$ cat config.mk
export PLATFORM = asap7
export DESIGN_NAME = mem_arb_flat
export DESIGN_NICKNAME = d
export VERILOG_FILES = /design/src/rtl/mips_pkg.sv /design/src/rtl/mem_arb_if.sv /design/src/rtl/mem_arb_wdog.sv /design/src/rtl/mem_arb.sv /design/src/flat_wrapper.sv
export SDC_FILE = /design/constraint.sdc
export NUM_CORES = 1
export LEC_CHECK = 0
export BUFFER_PORTS_ARGS = -buffer_cell BUFx3_ASAP7_75t_R
export CAP_MARGIN = 40
export CORE_UTILIZATION = 23
export CORNER = TC
export CTS_CLUSTER_DIAMETER = 25
export DETAILED_ROUTE_END_ITERATION = 16
export PLACE_DENSITY = 0.5
export SKIP_CTS_REPAIR_TIMING = 1
export SYNTH_ARGS = -nofsm -noshare
export SYNTH_HDL_FRONTEND = slang
export SYNTH_SLANG_ARGS = --single-unit
$ cat constraint.sdc
# times in ps, capacitances in fF
create_clock -name clk -period 290 [get_ports clk]
set_clock_uncertainty 20 [all_clocks]
set_input_delay 43.5 -clock clk [delete_from_list [all_inputs] [get_ports clk]]
set_output_delay 43.5 -clock clk [all_outputs]
set_load 0.5 [all_outputs]
$ cat src/rtl/mips_pkg.sv
// Shared types for the instruction/data memory arbiter: FSM states, port
// identifiers and the data word returned on a watchdog abort.
package mips_pkg;

    typedef enum logic [1:0] {
        IDLE    = 2'd0,
        BUSY_IF = 2'd1,
        BUSY_D  = 2'd2
    } arb_state_t;

    typedef enum logic {
        PORT_IF = 1'b0,
        PORT_D  = 1'b1
    } arb_port_t;

    localparam int ARB_ERR_DATA = 0;

endpackage

$ cat src/rtl/mem_arb_if.sv
// Bundle of the fetch port, data port and single-port memory signals around mem_arb.
// The master modport is the arbiter side; slave is the core/memory environment.
interface mem_arb_if #(
    parameter int ADDR_W = 32,
    parameter int DATA_W = 32
);
    logic              if_req;
    logic [ADDR_W-1:0] if_addr;
    logic              if_gnt;
    logic              if_rvalid;
    logic [DATA_W-1:0] if_rdata;

    logic              d_req;
    logic              d_we;
    logic [ADDR_W-1:0] d_addr;
    logic [DATA_W-1:0] d_wdata;
    logic              d_gnt;
    logic              d_rvalid;
    logic [DATA_W-1:0] d_rdata;

    logic              mem_req;
    logic              mem_we;
    logic [ADDR_W-1:0] mem_addr;
    logic [DATA_W-1:0] mem_wdata;
    logic              mem_ready;
    logic [DATA_W-1:0] mem_rdata;

    logic              core_stall;
    logic              err;

    modport master (
        input  if_req, if_addr,
        input  d_req, d_we, d_addr, d_wdata,
        input  mem_ready, mem_rdata,
        output if_gnt, if_rvalid, if_rdata,
        output d_gnt, d_rvalid, d_rdata,
        output mem_req, mem_we, mem_addr, mem_wdata,
        output core_stall, err
    );

    modport slave (
        output if_req, if_addr,
        output d_req, d_we, d_addr, d_wdata,
        output mem_ready, mem_rdata,
        input  if_gnt, if_rvalid, if_rdata,
        input  d_gnt, d_rvalid, d_rdata,
        input  mem_req, mem_we, mem_addr, mem_wdata,
        input  core_stall, err
    );

endinterface

$ cat src/rtl/mem_arb_wdog.sv
// Watchdog cycle counter for one outstanding memory access.
// Saturates at TIMEOUT_CYC; TIMEOUT_CYC = 0 keeps expired permanently low.
module mem_arb_wdog #(
    parameter int TIMEOUT_CYC = 255
) (
    input  logic clk,
    input  logic reset,
    input  logic clear,
    input  logic cnt_en,
    output logic expired
);

    localparam int CNT_W = (TIMEOUT_CYC > 1) ? $clog2(TIMEOUT_CYC + 1) : 1;
    localparam logic [CNT_W-1:0] LIMIT = CNT_W'(TIMEOUT_CYC);

    logic [CNT_W-1:0] cnt;

    always_ff @(posedge clk) begin
        if (reset) begin
            cnt <= '0;
        end else if (clear) begin
            cnt <= '0;
        end else if (cnt_en && (cnt != LIMIT)) begin
            cnt <= cnt + CNT_W'(1);
        end
    end

    assign expired = (TIMEOUT_CYC != 0) && (cnt == LIMIT);

endmodule

$ cat src/rtl/mem_arb.sv
// Two-port (fetch/data) arbiter in front of a single-port memory with a watchdog.
// Define MEM_ARB_RR_EN for round-robin on collisions; default is data-over-fetch priority.
module mem_arb
    import mips_pkg::*;
#(
    parameter int ADDR_W      = 32,
    parameter int DATA_W      = 32,
    parameter int TIMEOUT_CYC = 255
) (
    input  logic      clk,
    input  logic      reset,
    mem_arb_if.master bus
);

    localparam logic [DATA_W-1:0] ERR_WORD = DATA_W'(ARB_ERR_DATA);

    arb_state_t state;
    arb_state_t state_nxt;

    logic              if_gnt_q;
    logic              if_rvalid_q;
    logic [DATA_W-1:0] if_rdata_q;
    logic              d_gnt_q;
    logic              d_rvalid_q;
    logic [DATA_W-1:0] d_rdata_q;
    logic              mem_req_q;
    logic              mem_we_q;
    logic [ADDR_W-1:0] mem_addr_q;
    logic [DATA_W-1:0] mem_wdata_q;
    logic              err_q;

    logic if_req_eff;
    logic d_req_eff;
    logic pick_d;
    logic grant_if;
    logic grant_d;
    logic busy;
    logic done;
    logic expired;
    logic timeout;
    logic finish;

    // A port is deaf for the single cycle its completion pulse is visible.
    assign if_req_eff = bus.if_req & ~if_rvalid_q;
    assign d_req_eff  = bus.d_req  & ~d_rvalid_q;

`ifdef MEM_ARB_RR_EN
    arb_port_t last_srv;

    always_comb begin
        pick_d = d_req_eff;
        if (if_req_eff && d_req_eff) begin
            pick_d = (last_srv == PORT_IF);
        end
    end

    always_ff @(posedge clk) begin
        if (reset) begin
            last_srv <= PORT_IF;
        end else if (grant_d) begin
            last_srv <= PORT_D;
        end else if (grant_if) begin
            last_srv <= PORT_IF;
        end
    end
`else
    assign pick_d = d_req_eff;
`endif

    assign grant_d  = (state == IDLE) & pick_d;
    assign grant_if = (state == IDLE) & if_req_eff & ~pick_d;

    assign busy    = (state != IDLE);
    assign done    = busy & bus.mem_ready;
    assign timeout = busy & ~bus.mem_ready & expired;
    assign finish  = done | timeout;

    mem_arb_wdog #(
        .TIMEOUT_CYC (TIMEOUT_CYC)
    ) u_wdog (
        .clk     (clk),
        .reset   (reset),
        .clear   (grant_if | grant_d),
        .cnt_en  (busy & ~bus.mem_ready),
        .expired (expired)
    );

    always_comb begin
        state_nxt = state;
        unique case (state)
            IDLE: begin
                if (grant_d) begin
                    state_nxt = BUSY_D;
                end else if (grant_if) begin
                    state_nxt = BUSY_IF;
                end
            end
            BUSY_IF, BUSY_D: begin
                if (finish) begin
                    state_nxt = IDLE;
                end
            end
            default: state_nxt = IDLE;
        endcase
    end

    always_ff @(posedge clk) begin
        if (reset) begin
            state       <= IDLE;
            if_gnt_q    <= 1'b0;
            if_rvalid_q <= 1'b0;
            if_rdata_q  <= '0;
            d_gnt_q     <= 1'b0;
            d_rvalid_q  <= 1'b0;
            d_rdata_q   <= '0;
            mem_req_q   <= 1'b0;
            mem_we_q    <= 1'b0;
            mem_addr_q  <= '0;
            mem_wdata_q <= '0;
            err_q       <= 1'b0;
        end else begin
            state       <= state_nxt;
            if_gnt_q    <= grant_if;
            d_gnt_q     <= grant_d;
            if_rvalid_q <= finish & (state == BUSY_IF);
            d_rvalid_q  <= finish & (state == BUSY_D);
            err_q       <= timeout;

            if (grant_if || grant_d) begin
                mem_req_q <= 1'b1;
            end else if (finish) begin
                mem_req_q <= 1'b0;
            end

            // Command fields are frozen for the whole access once captured.
            if (grant_d) begin
                mem_we_q    <= bus.d_we;
                mem_addr_q  <= bus.d_addr;
                mem_wdata_q <= bus.d_wdata;
            end else if (grant_if) begin
                mem_we_q    <= 1'b0;
                mem_addr_q  <= bus.if_addr;
                mem_wdata_q <= '0;
            end

            if ((state == BUSY_IF) && finish) begin
                if_rdata_q <= timeout ? ERR_WORD : bus.mem_rdata;
            end
            if ((state == BUSY_D) && finish && (timeout || !mem_we_q)) begin
                d_rdata_q <= timeout ? ERR_WORD : bus.mem_rdata;
            end
        end
    end

    assign bus.if_gnt     = if_gnt_q;
    assign bus.if_rvalid  = if_rvalid_q;
    assign bus.if_rdata   = if_rdata_q;
    assign bus.d_gnt      = d_gnt_q;
    assign bus.d_rvalid   = d_rvalid_q;
    assign bus.d_rdata    = d_rdata_q;
    assign bus.mem_req    = mem_req_q;
    assign bus.mem_we     = mem_we_q;
    assign bus.mem_addr   = mem_addr_q;
    assign bus.mem_wdata  = mem_wdata_q;
    assign bus.err        = err_q;
    assign bus.core_stall = (bus.if_req & ~if_rvalid_q) | (bus.d_req & ~d_rvalid_q);

endmodule

$ cat src/flat_wrapper.sv
// flat-port wrapper written by rule: the top's interface ports become plain ports
module mem_arb_flat import mips_pkg::*;
#(
    parameter int ADDR_W      = 32,
    parameter int DATA_W      = 32,
    parameter int TIMEOUT_CYC = 255
)
  (clk, reset, bus_if_req, bus_if_addr, bus_d_req, bus_d_we, bus_d_addr, bus_d_wdata, bus_mem_ready, bus_mem_rdata, bus_if_gnt, bus_if_rvalid, bus_if_rdata, bus_d_gnt, bus_d_rvalid, bus_d_rdata, bus_mem_req, bus_mem_we, bus_mem_addr, bus_mem_wdata, bus_core_stall, bus_err);
  mem_arb_if #(.ADDR_W(ADDR_W), .DATA_W(DATA_W)) bus_i ();
  input  logic clk;
  input  logic reset;
  input wire logic [$bits(bus_i.if_req)-1:0] bus_if_req;
  input wire logic [$bits(bus_i.if_addr)-1:0] bus_if_addr;
  input wire logic [$bits(bus_i.d_req)-1:0] bus_d_req;
  input wire logic [$bits(bus_i.d_we)-1:0] bus_d_we;
  input wire logic [$bits(bus_i.d_addr)-1:0] bus_d_addr;
  input wire logic [$bits(bus_i.d_wdata)-1:0] bus_d_wdata;
  input wire logic [$bits(bus_i.mem_ready)-1:0] bus_mem_ready;
  input wire logic [$bits(bus_i.mem_rdata)-1:0] bus_mem_rdata;
  output wire logic [$bits(bus_i.if_gnt)-1:0] bus_if_gnt;
  output wire logic [$bits(bus_i.if_rvalid)-1:0] bus_if_rvalid;
  output wire logic [$bits(bus_i.if_rdata)-1:0] bus_if_rdata;
  output wire logic [$bits(bus_i.d_gnt)-1:0] bus_d_gnt;
  output wire logic [$bits(bus_i.d_rvalid)-1:0] bus_d_rvalid;
  output wire logic [$bits(bus_i.d_rdata)-1:0] bus_d_rdata;
  output wire logic [$bits(bus_i.mem_req)-1:0] bus_mem_req;
  output wire logic [$bits(bus_i.mem_we)-1:0] bus_mem_we;
  output wire logic [$bits(bus_i.mem_addr)-1:0] bus_mem_addr;
  output wire logic [$bits(bus_i.mem_wdata)-1:0] bus_mem_wdata;
  output wire logic [$bits(bus_i.core_stall)-1:0] bus_core_stall;
  output wire logic [$bits(bus_i.err)-1:0] bus_err;
  assign bus_i.if_req = bus_if_req;
  assign bus_i.if_addr = bus_if_addr;
  assign bus_i.d_req = bus_d_req;
  assign bus_i.d_we = bus_d_we;
  assign bus_i.d_addr = bus_d_addr;
  assign bus_i.d_wdata = bus_d_wdata;
  assign bus_i.mem_ready = bus_mem_ready;
  assign bus_i.mem_rdata = bus_mem_rdata;
  assign bus_if_gnt = bus_i.if_gnt;
  assign bus_if_rvalid = bus_i.if_rvalid;
  assign bus_if_rdata = bus_i.if_rdata;
  assign bus_d_gnt = bus_i.d_gnt;
  assign bus_d_rvalid = bus_i.d_rvalid;
  assign bus_d_rdata = bus_i.d_rdata;
  assign bus_mem_req = bus_i.mem_req;
  assign bus_mem_we = bus_i.mem_we;
  assign bus_mem_addr = bus_i.mem_addr;
  assign bus_mem_wdata = bus_i.mem_wdata;
  assign bus_core_stall = bus_i.core_stall;
  assign bus_err = bus_i.err;
  mem_arb #(.ADDR_W(ADDR_W), .DATA_W(DATA_W), .TIMEOUT_CYC(TIMEOUT_CYC)) u_core (.clk(clk), .reset(reset), .bus(bus_i));
endmodule
; After elaboration in Yosys (flattened, before gate mapping)
; Cells that the tools add are included.
[totals]
ff_bits = 145
inputBits = 134
[op_classes]
mux = 13
reduce_logical = 14
addsub = 1
bitwise_logic = 17
n_eq_ne = 6
[op_table]
columns = operator, count
row1 = $mux 32, 5
row2 = $and 1x1->1, 10
row3 = $add 8x1->8 const B, 1
row4 = $eq 8x8->1 const B, 1
row5 = $ne 8x8->1 const B, 1
row6 = $mux 2, 3
row7 = $reduce_bool 2->1, 3
row8 = $logic_and 1x1->1, 4
row9 = $mux 1, 4
row10 = $not 1->1, 4
row11 = $pmux 2 s2, 1
row12 = $reduce_or 2->1, 2
row13 = $ne 3x1->1 const B, 1
row14 = $or 1x1->1, 3
row15 = $eq 2x1->1 const B, 1
row16 = $eq 2x2->1 const B, 1
row17 = $logic_not 2->1, 1
row18 = $logic_or 1x1->1, 2
row19 = $ne 2x1->1 const B, 1
row20 = $reduce_and 2->1, 1
row21 = $logic_not 1->1, 1

; Depth between registers and ports, before layout
; Gate-level depths: netlist of the first run.
[depth]
depth_word = 7
ltp_mapped = 8
mapped_depth_nobuf = 4

; By module
; From an unflattened synthesis of the first run, not the netlist that was laid out.
[hier_totals]
cells_unflattened = 651
area_unflattened_um2 = 89.332
[modules_own_cells]
columns = module, cells_each, area_each_um2, n_inst
row1 = mem_arb, 607, 83.135, 1
row2 = mem_arb_wdog, 44, 6.196, 1

; Least setup slack after synthesis of the first run
; Ideal clock, no wire load.
[synth_timing]
kind = flip-flop to flip-flop
startpoint = register u_core.u_wdog.cnt[6]
endpoint = register u_core.d_rdata_q[10], in the netlist u_core.bus.d_rdata[10]
setup_time_ps = 17.7
arrival_ps = 251.6
setup_slack_ps = 0.6
period_less_slack_ps = 289.4
path_stages_with_launch = 8
cell_sequence = DFFHQNx1 -> OR4x1 -> BUFx2 -> OA31x2 -> BUFx6f -> BUFx3 -> OAI22x1 -> OA21x2
[synth_via]
elab_chain_cells = 5
word_cells_on_any_way = 7
cone_classes = 1 x eq/ne / 1 x mux / 2 x bitwise / 3 x reduce/logical
[synth_lines]
columns = item, line
row1 = start: declaration, mem_arb_wdog.sv:16  ; logic [CNT_W-1:0] cnt;
row2 = start signal: assignment, mem_arb_wdog.sv:24  ; cnt <= cnt + CNT_W'(1);
row3 = $eq 8x8->1 *, mem_arb_wdog.sv:28  ; assign expired = (TIMEOUT_CYC != 0) && (cnt == LIMIT);
row4 = $and 1x1->1 *, mem_arb.sv:75  ; assign timeout = busy & ~bus.mem_ready & expired;
row5 = $or 1x1->1, mem_arb.sv:76  ; assign finish = done | timeout;
row6 = $logic_and 1x1->1 (2 in series), mem_arb.sv:149  ; if ((state == BUSY_D) && finish && (timeout || !mem_we_q)) begin
row7 = end signal: assignment, mem_arb.sv:150  ; d_rdata_q <= timeout ? ERR_WORD : bus.mem_rdata;
row8 = end: declaration, mem_arb.sv:25  ; logic [DATA_W-1:0] d_rdata_q;
; Mark *: on every way between the ends. The rest lies on a longest branch, timed or not.
; A chain may end at the register's enable or synchronous reset.

; Worst setup path in the final report of the first run
[layout_timing]
startpoint = register u_core.d_rvalid_q, in the netlist u_core.bus.d_rvalid
endpoint = output bus_core_stall
[layout_via]
elab_chain_cells = 3
[layout_lines]
columns = item, line
row1 = start: declaration, mem_arb.sv:24  ; logic d_rvalid_q;
row2 = start signal: assignment, mem_arb.sv:126  ; d_rvalid_q <= finish & (state == BUSY_D);
row3 = $not 1->1, mem_arb.sv:166  ; assign bus.core_stall = (bus.if_req & ~if_rvalid_q) | (bus.d_req & ~d_rvalid_q);
row4 = $and 1x1->1, mem_arb.sv:166
row5 = $or 1x1->1, mem_arb.sv:166
row6 = end: declaration, flat_wrapper.sv:30  ; output wire logic [$bits(bus_i.core_stall)-1:0] bus_core_stall;
; No other way between the ends.

==> results.toml, run 1 <==
[run_status]
status = "completed"

[yosys]
yosysWarnings = 1
synth_async_sr_flop_share = 0
synth_top_area_share = 0.439
synth_compound_area_frac = 0.268
synth_nets = 906
synth-simple-area-share = 0.164
synth_comb_area_leader = "compound AO/OA/AOI/OAI gates"
syn_inst = 772
synth.avg_cell_area_sq_um = 0.125
yosysSeqAreaShare = 0.439
synthTopCellsByArea = "DFFHQNx1 (44%), AO21x1 (9.0%), INVx1 (6.6%)"
synth_xor_area_frac = 0.00166
ys.flop_type = "DFFHQNx1"
yosysMostFrequentCell = "INVx1"
synthTopCellsByCount = "INVx1 (146), DFFHQNx1 (145), AO21x1 (99)"
syn_area_sq_um = 96.4
synthAdderAreaFrac = 0
synth_cell_types = 30
ys_ff_latch = 145
synth_top_area_cell = "DFFHQNx1"

[worst_setup_path]
critical_path_arrival_ps = 223
crit_path_start_kind = "flop"
path_class = "reg -> out"
crit_chain = "AO22x2, BUFx12f, BUFx6f"
cp_slowest_cell = "DFFHQNx1"
critPathMaxStageDelay_ps = 60
cp.required_ps = 227
crit_fanout = 4
cp-end-kind = "output port"

[clock_network]
cts_made_buffers = 17
clk_latency_ps = 85
clk_pin_slew_worst_paths_ps = 16
clockBufferDepth = 2
cts_root_buffer = "BUFx4"
cts_htree_levels = 4
cts.sinks = 145
cts_tree = "built"

[detailed_routing]
vias = 9106
wl_m3_mm = 1.41
drc = 0
wl_m2_mm = 1.18
wl_mm = 3.04
vias_per_cell = 6.36
wl_m4_microns = 326
dr.pass1.iters = 4
initialDrtViolationCount = 145
routedWlPerCell_microns = 2.12
drtAntennaViolNets = 0

[place]
place_area_sq_um = 122
gp_congestion = 0.557
hpwl_mm = 2.00
port_buffers = 269

[timing]
setup_viol = 0
final.period_utilization = 0.987
rsz0062_at_grt = "yes"
hold_ws_ps = 4.98
slew_violations = 0
fin_crit_ps = 286
max_freq_mhz = 3500
finalHoldViolations = 0
slew_headroom = 0.495
fin_tns_setup_ps = 0
worstMarginPinSlew_ps = 162

[die]
placementRows = 75
initial_utilization = 0.233
ios = 270
fp.dieW_microns = 22.5
die_h_microns = 22.5
dieArea_sq_um = 505
core_sq_um = 413

[layout]
nNetsFinal = 1404
syn_to_final_growth_pct = 51.0
diodes = 0
drive_above_1_share = 0.568
stdcell_area_sq_um = 146

[global_routing]
grt_pass1_wl_mm = 4.17
grt_pass1_vias = 7525
grtUsageTotal = 0.0664
grt.overflow.total = 0
grt_max_degree = 69

[run]
maxCapViolations = 0

[hold_path]
worstHoldPathType = "in -> reg"

[power]
worst_ir_drop_vdd_mv = 3.68
p_per_area_nw_per_um2 = 11300
p_leak_uw = 0.144
[registers in the layout, summed over array words and instances (netlist names)]
signal,cells
u_core.u_wdog.cnt,8
u_core.bus.mem_req,1
u_core.bus.mem_wdata,32
u_core.bus.mem_addr,32
u_core.bus.if_rdata,32
u_core.bus.if_rvalid,1
u_core.bus.mem_we,1
u_core.bus.d_rvalid,1
u_core.bus.d_gnt,1
u_core.bus.err,1
u_core.bus.if_gnt,1
u_core.state,2
u_core.bus.d_rdata,32
[layer usage]
| layer | GRT usage | vias up | share of wire |
|---|---|---|---|
| M1 | - | 3605 | - |
| M2 | 0.139 | 4780 | 0.39 |
| M3 | 0.118 | 580 | 0.46 |
| M4 | 0.0462 | 141 | 0.11 |
| M5 | 0.0260 | 0 | 0.042 |
| M6 | 0 | 0 | 0 |
| M7 | 0 | - | 0 |
[final cells by class]
type | count | area [sq um]
well taps | 150 | 4.37
clock buffers | 24 | 4.27
flip-flops and latches | 145 | 42.3
clock inverters | 7 | 0.583
multi-input cells | 408 | 41.8
inverters | 146 | 6.40
repair buffers | 552 | 45.9
fillers | 1957 | 268
[worst max-delay path: cells and delay by family, from the launching register on]
family / cells / cell delay, ps
AOI/OAI and AO/OA: 1 / 40
buffers and inverters: 2 / 37
DFF: 1 / 60
[through the flow]
stage          setup slack (ps)  total power, uW  std cells   util
3_5_place_dp               12.0             1050       1152  0.295
3_3_place_gp               13.3             1050       1152  0.295
4_1_cts                   -51.4             1590       1183  0.307
2_1_floorplan             0.617              912        772      -
6_report                   3.88             1640       1432  0.352
5_1_grt                   -8.57             1690       1432  0.352
[logic make-up (layout without fill, tap and decap cells)]
family	Yosys count	after routing
flip-flops	145	145
AND/OR/NAND/NOR	167	167
AO/OA/AOI/OAI	240	240
XOR/XNOR	1	1
buffers and inverters	219	729
[cell usage in the layout, fill, tap and decap left out, drive strengths merged, types with 2 or more instances in the layout]
cell and count:
OR2 2, OAI22 32, OR4 7, OA31 2
OR3 5, NOR2 39, NAND2 7, AO21 99
OA21 35, OA211 33, OAI21 2, AO32 33
AND2 69, AND3 4, INV 153, BUF 576
AND5 32, DFFHQN 145
[worst paths after layout]
path,start,end,slack [ps],cells after the start
setup / recovery,u_core.bus.d_rvalid,bus_core_stall,4,3
hold / removal,bus_d_addr[10],u_core.bus.mem_addr[10],5,4
setup reg to reg,u_core.bus.d_rvalid,u_core.bus.mem_addr[6],9,5
hold reg to reg,u_core.u_wdog.cnt[3],u_core.u_wdog.cnt[3],37,1
[power breakdown]
group          internal [uW]  total [uW]  switching [uW]
sequential               662         684            21.6
clock                    306         551             245
combinational            239         409             170
total                   1210        1640             436
Note: power is estimated with default switching activity, not from simulation.
==> run 2: changes to the inputs <==
Settings changed: MAX_ROUTING_LAYER set to M5.
==> results.toml, run 2 (synthesized netlist as in run 1, its figures left out) <==
[run_status]
status = "complete, but fails checks"
violations = "setup timing"

[clock_network]
cts_htree_levels = 4
cts.sinks = 145
clk_pin_slew_worst_paths_ps = 15
clockBufferDepth = 2
cts_tree = "built"
cts_made_buffers = 17
clk_latency_ps = 89
cts_root_buffer = "BUFx4"

[place]
port_buffers = 269
hpwl_mm = 2.00
gp_congestion = 0.602

[timing]
rsz0062_at_grt = "yes"
hold_ws_ps = 2.94
setup_viol = 1
worstMarginPinSlew_ps = 145
slew_violations = 0
setup_slack_ps = -0.104
max_freq_mhz = 3450
slew_headroom = 0.547
finalHoldViolations = 0
fin_crit_ps = 290
final.period_utilization = 1.00

[detailed_routing]
wl_m4_microns = 316
drc = 0
vias = 8977
wl_m3_mm = 1.38
initialDrtViolationCount = 156
routedWlPerCell_microns = 2.09
drtAntennaViolNets = 0
wl_mm = 2.99
vias_per_cell = 6.26
dr.pass1.iters = 4
wl_m2_mm = 1.17

[worst_setup_path]
crit_end = "bus_core_stall"
critical_path_arrival_ps = 227
critPathMaxStageDelay_ps = 59
crit_fanout = 5
cp.required_ps = 227
crit_family = "flip-flops"
r2r_cells = 5
reg2reg_slack_ps = 9
critPathLaunch = "u_core.bus.d_rvalid"
crit_chain = "AO22x2, BUFx12f, BUFx6f"
cp_slowest_cell = "DFFHQNx1"
cp_num_cells = 3
path_class = "reg -> out"
worst-path-buf-inv = 2
reg2reg_to = "u_core.bus.d_rdata[3]"
cp-end-kind = "output port"
rr_startpoint = "u_core.u_wdog.cnt[7]"
crit_path_start_kind = "flop"

[global_routing]
grt_max_degree = 66
grt.overflow.total = 0
grtUsageTotal = 0.0868
grt_pass1_wl_mm = 4.19
grt_pass1_vias = 7585

[hold_path]
worstHoldPathType = "in -> reg"

[layout]
nNetsFinal = 1406
final_cell_mix = "BUFx3 (296), BUFx2 (245), INVx1 (145), DFFHQNx1 (145), AO21x1 (99)"
drive_above_1_share = 0.569
postLayoutCoreUtil = 0.353
final_common_cell = "BUFx3"
diodes = 0
syn_to_final_growth_pct = 51.5

[die]
fp.dieW_microns = 22.5
placementRows = 75
die_h_microns = 22.5
ios = 270
dieArea_sq_um = 505
initial_utilization = 0.233
core_sq_um = 413

[run]
maxCapViolations = 0

[power]
p_leak_uw = 0.145
finalPower_uw = 1660
worst_ir_drop_vdd_mv = 3.70
p_per_area_nw_per_um2 = 11400
run 2: cell types whose count changed in the layout (fill, tap and decap cells not counted), sizes merged:
cell  previous run  this run
BUF            576       583
INV            153       148
run 2: tightest hold or removal path, stage by stage:
cell and delay [ps]:
BUFx3 13, AND2x2 18, AO21x1 16, OA211x2 29
run 2: worst min path at each step:
stage	to	from	slack, ps	cells past startpoint
after global placement	u_core.u_wdog.cnt[3]	u_core.u_wdog.cnt[3]	37	1
final	u_core.bus.mem_addr[17]	bus_d_addr[17]	3	4
after CTS	u_core.bus.mem_wdata[29]	bus_d_wdata[29]	-49	2
after floorplan	u_core.bus.mem_wdata[0]	bus_d_wdata[0]	30	1
after detailed placement	u_core.u_wdog.cnt[3]	u_core.u_wdog.cnt[3]	38	1
after global routing	u_core.bus.mem_addr[17]	bus_d_addr[17]	-4	4
run 2: stage by stage:
step	TNS (ps)	worst slack, ps	cell area [sq um]	std cells
finish	-0.104	-0.104	146	1434
global route	-14.1	-14.1	146	1434
CTS	-49.0	-49.0	127	1183
detailed placement	0	7.87	122	1152
global placement	0	10.4	122	1152
floorplan	0	0.617	96.4	772
run 2: where the power goes:
group	leakage (uW)	switching (uW)	total [uW]	internal, uW
Combinational	0.105	168	408	239
Clock	0.00716	234	570	336
Sequential	0.0324	21.4	683	662
run 2: layout make-up:
type / instances / area [sq um]
Tap cell: 150 / 4.37
Multi-Input combinational cell: 408 / 41.9
Sequential cell: 145 / 42.3
Timing Repair Buffer: 554 / 46.1
Inverter: 146 / 6.40
Fill cell: 1919 / 267
Clock inverter: 2 / 0.146
Clock buffer: 29 / 4.90
run 2: layer usage:
metal | share of wire | track usage | up-vias
M3 | 0.46 | 0.117 | 551
M4 | 0.11 | 0.0453 | 144
M2 | 0.39 | 0.142 | 4673
M7 | 0 | - | -
M6 | 0 | - | 0
M1 | - | - | 3609
M5 | 0.042 | 0.0258 | 0
==> run 3: changes to the inputs <==
Settings changed: CORE_UTILIZATION 23 to 30, PLACE_DENSITY 0.5 to 0.6.
==> results.toml, run 3 (synthesized netlist as in run 1, its figures left out) <==
[run_status]
status = "completed"

[clock_network]
cts_made_buffers = 17
clk_pin_slew_worst_paths_ps = 17
clk_latency_ps = 84
cts_root_buffer = "BUFx4"
cts_tree = "built"
cts_htree_levels = 4
cts.sinks = 145
clockBufferDepth = 2

[detailed_routing]
drc = 0
vias_per_cell = 6.40
dr.pass1.iters = 4
wl_m2_mm = 1.07
initialDrtViolationCount = 210
wl_mm = 2.84
drtAntennaViolNets = 0
wl_m3_mm = 1.33
wl_m4_microns = 321
routedWlPerCell_microns = 2.01
vias = 9064

[place]
port_buffers = 269
gp_congestion = 0.611
hpwl_mm = 1.86

[worst_setup_path]
crit_fanout = 5
critical_path_arrival_ps = 221
path_class = "reg -> out"
cp.required_ps = 227
rr_startpoint = "u_core.bus.d_rvalid"
crit_path_start_kind = "flop"
r2r_cells = 5
reg2reg_to = "u_core.bus.mem_addr[7]"
reg2reg_slack_ps = 11
cp-end-kind = "output port"

[layout]
drive_above_1_share = 0.569
regArea_sq_um = 42.3
fillCellCount = 1491
final_cell_mix = "BUFx3 (304), BUFx2 (237), INVx1 (145), DFFHQNx1 (145), AO21x1 (99)"
syn_to_final_growth_pct = 52.0
final_common_cell = "BUFx3"
multi_input_area_sq_um = 41.8
diodes = 0
nNetsFinal = 1405

[run]
maxCapViolations = 0

[timing]
final.period_utilization = 0.982
max_freq_mhz = 3510
slew_violations = 0
setup_viol = 0
hold_ws_ps = 3.43
slew_headroom = 0.396
fin_crit_ps = 285
worstMarginPinSlew_ps = 193
finalHoldViolations = 0
rsz0062_at_grt = "yes"

[die]
initial_utilization = 0.303
placementRows = 66
core_sq_um = 319
ios = 270
fp.dieW_microns = 19.9
dieArea_sq_um = 397
die_h_microns = 19.9

[global_routing]
grt.overflow.total = 0
grt_pass1_vias = 7444
grt_pass1_wl_mm = 3.87
grtUsageTotal = 0.102
grt_max_degree = 73

[power]
worst_ir_drop_vdd_mv = 5.80
finalPower_uw = 1670
p_per_area_nw_per_um2 = 11400
p_leak_uw = 0.144

[hold_path]
worstHoldPathType = "in -> reg"
hp-start = "bus_d_req"
hold_depth = 5
min_to = "u_core.bus.if_gnt"
[run 3: changes by cell type in the layout (fill, tap and decap cells not counted), moves of 3 or more]
cell / before / now
BUFx6f: 14 / 8
INVx6: 0 / 3
BUFx3: 296 / 304
BUFx4f: 3 / 0
CKINVDCx6p67: 0 / 4
INVx5: 0 / 3
BUFx10: 21 / 18
BUFx2: 245 / 237
[run 3: report_power, final]
| group | switching, uW | leakage [uW] | internal (uW) |
|---|---|---|---|
| registers | 22.2 | 0.0324 | 660 |
| clock network | 293 | 0.00752 | 292 |
| logic | 167 | 0.104 | 239 |
[run 3: worst max-delay path by stage]
stage                         startpoint                endpoint  slack (ps)  depth (start not counted)
floorplan           u_core.u_wdog.cnt[6]  u_core.bus.d_rdata[10]         0.6                          7
global placement    u_core.u_wdog.cnt[3]    u_core.u_wdog.cnt[6]          18                          5
detailed placement  u_core.u_wdog.cnt[2]    u_core.u_wdog.cnt[6]          16                          5
CTS                  u_core.bus.d_rvalid          bus_core_stall         -44                          3
global route         u_core.bus.d_rvalid          bus_core_stall          -5                          3
finish               u_core.bus.d_rvalid          bus_core_stall           5                          3
[run 3: worst max-delay path, cell delays in order (launching register included)]
cell and delay [ps]:
DFFHQNx1 58, AO22x2 40, BUFx12f 22, BUFx6f 16
[run 3: final cells by class]
class,count,share of cell area
clock buffers,18,0.0244
flip-flops and latches,145,0.289
multi-input cells,408,0.285
clock inverters,14,0.0199
repair buffers,553,0.312
inverters,146,0.0437
well taps,132,0.0263
[run 3: routing by layer]
layer  part of all wire  up-vias  global-route usage
M1                    -     3608                   -
M2                 0.38     4706               0.165
M3                 0.47      601               0.146
M4                 0.11      149              0.0477
M5                0.042        0              0.0272
M6                    0        0                   -
M7                    0        -                   -
[run 3: stage by stage]
stage	instances	area [sq um]	TNS (ps)	utilization	setup slack, ps
2_1_floorplan	772	96.4	0	-	0.617
5_1_grt	1416	147	-4.58	0.460	-4.58
3_3_place_gp	1135	121	0	0.381	17.6
3_5_place_dp	1135	121	0	0.381	15.6
6_report	1416	147	0	0.460	5.27
4_1_cts	1167	128	-44.4	0.402	-44.4
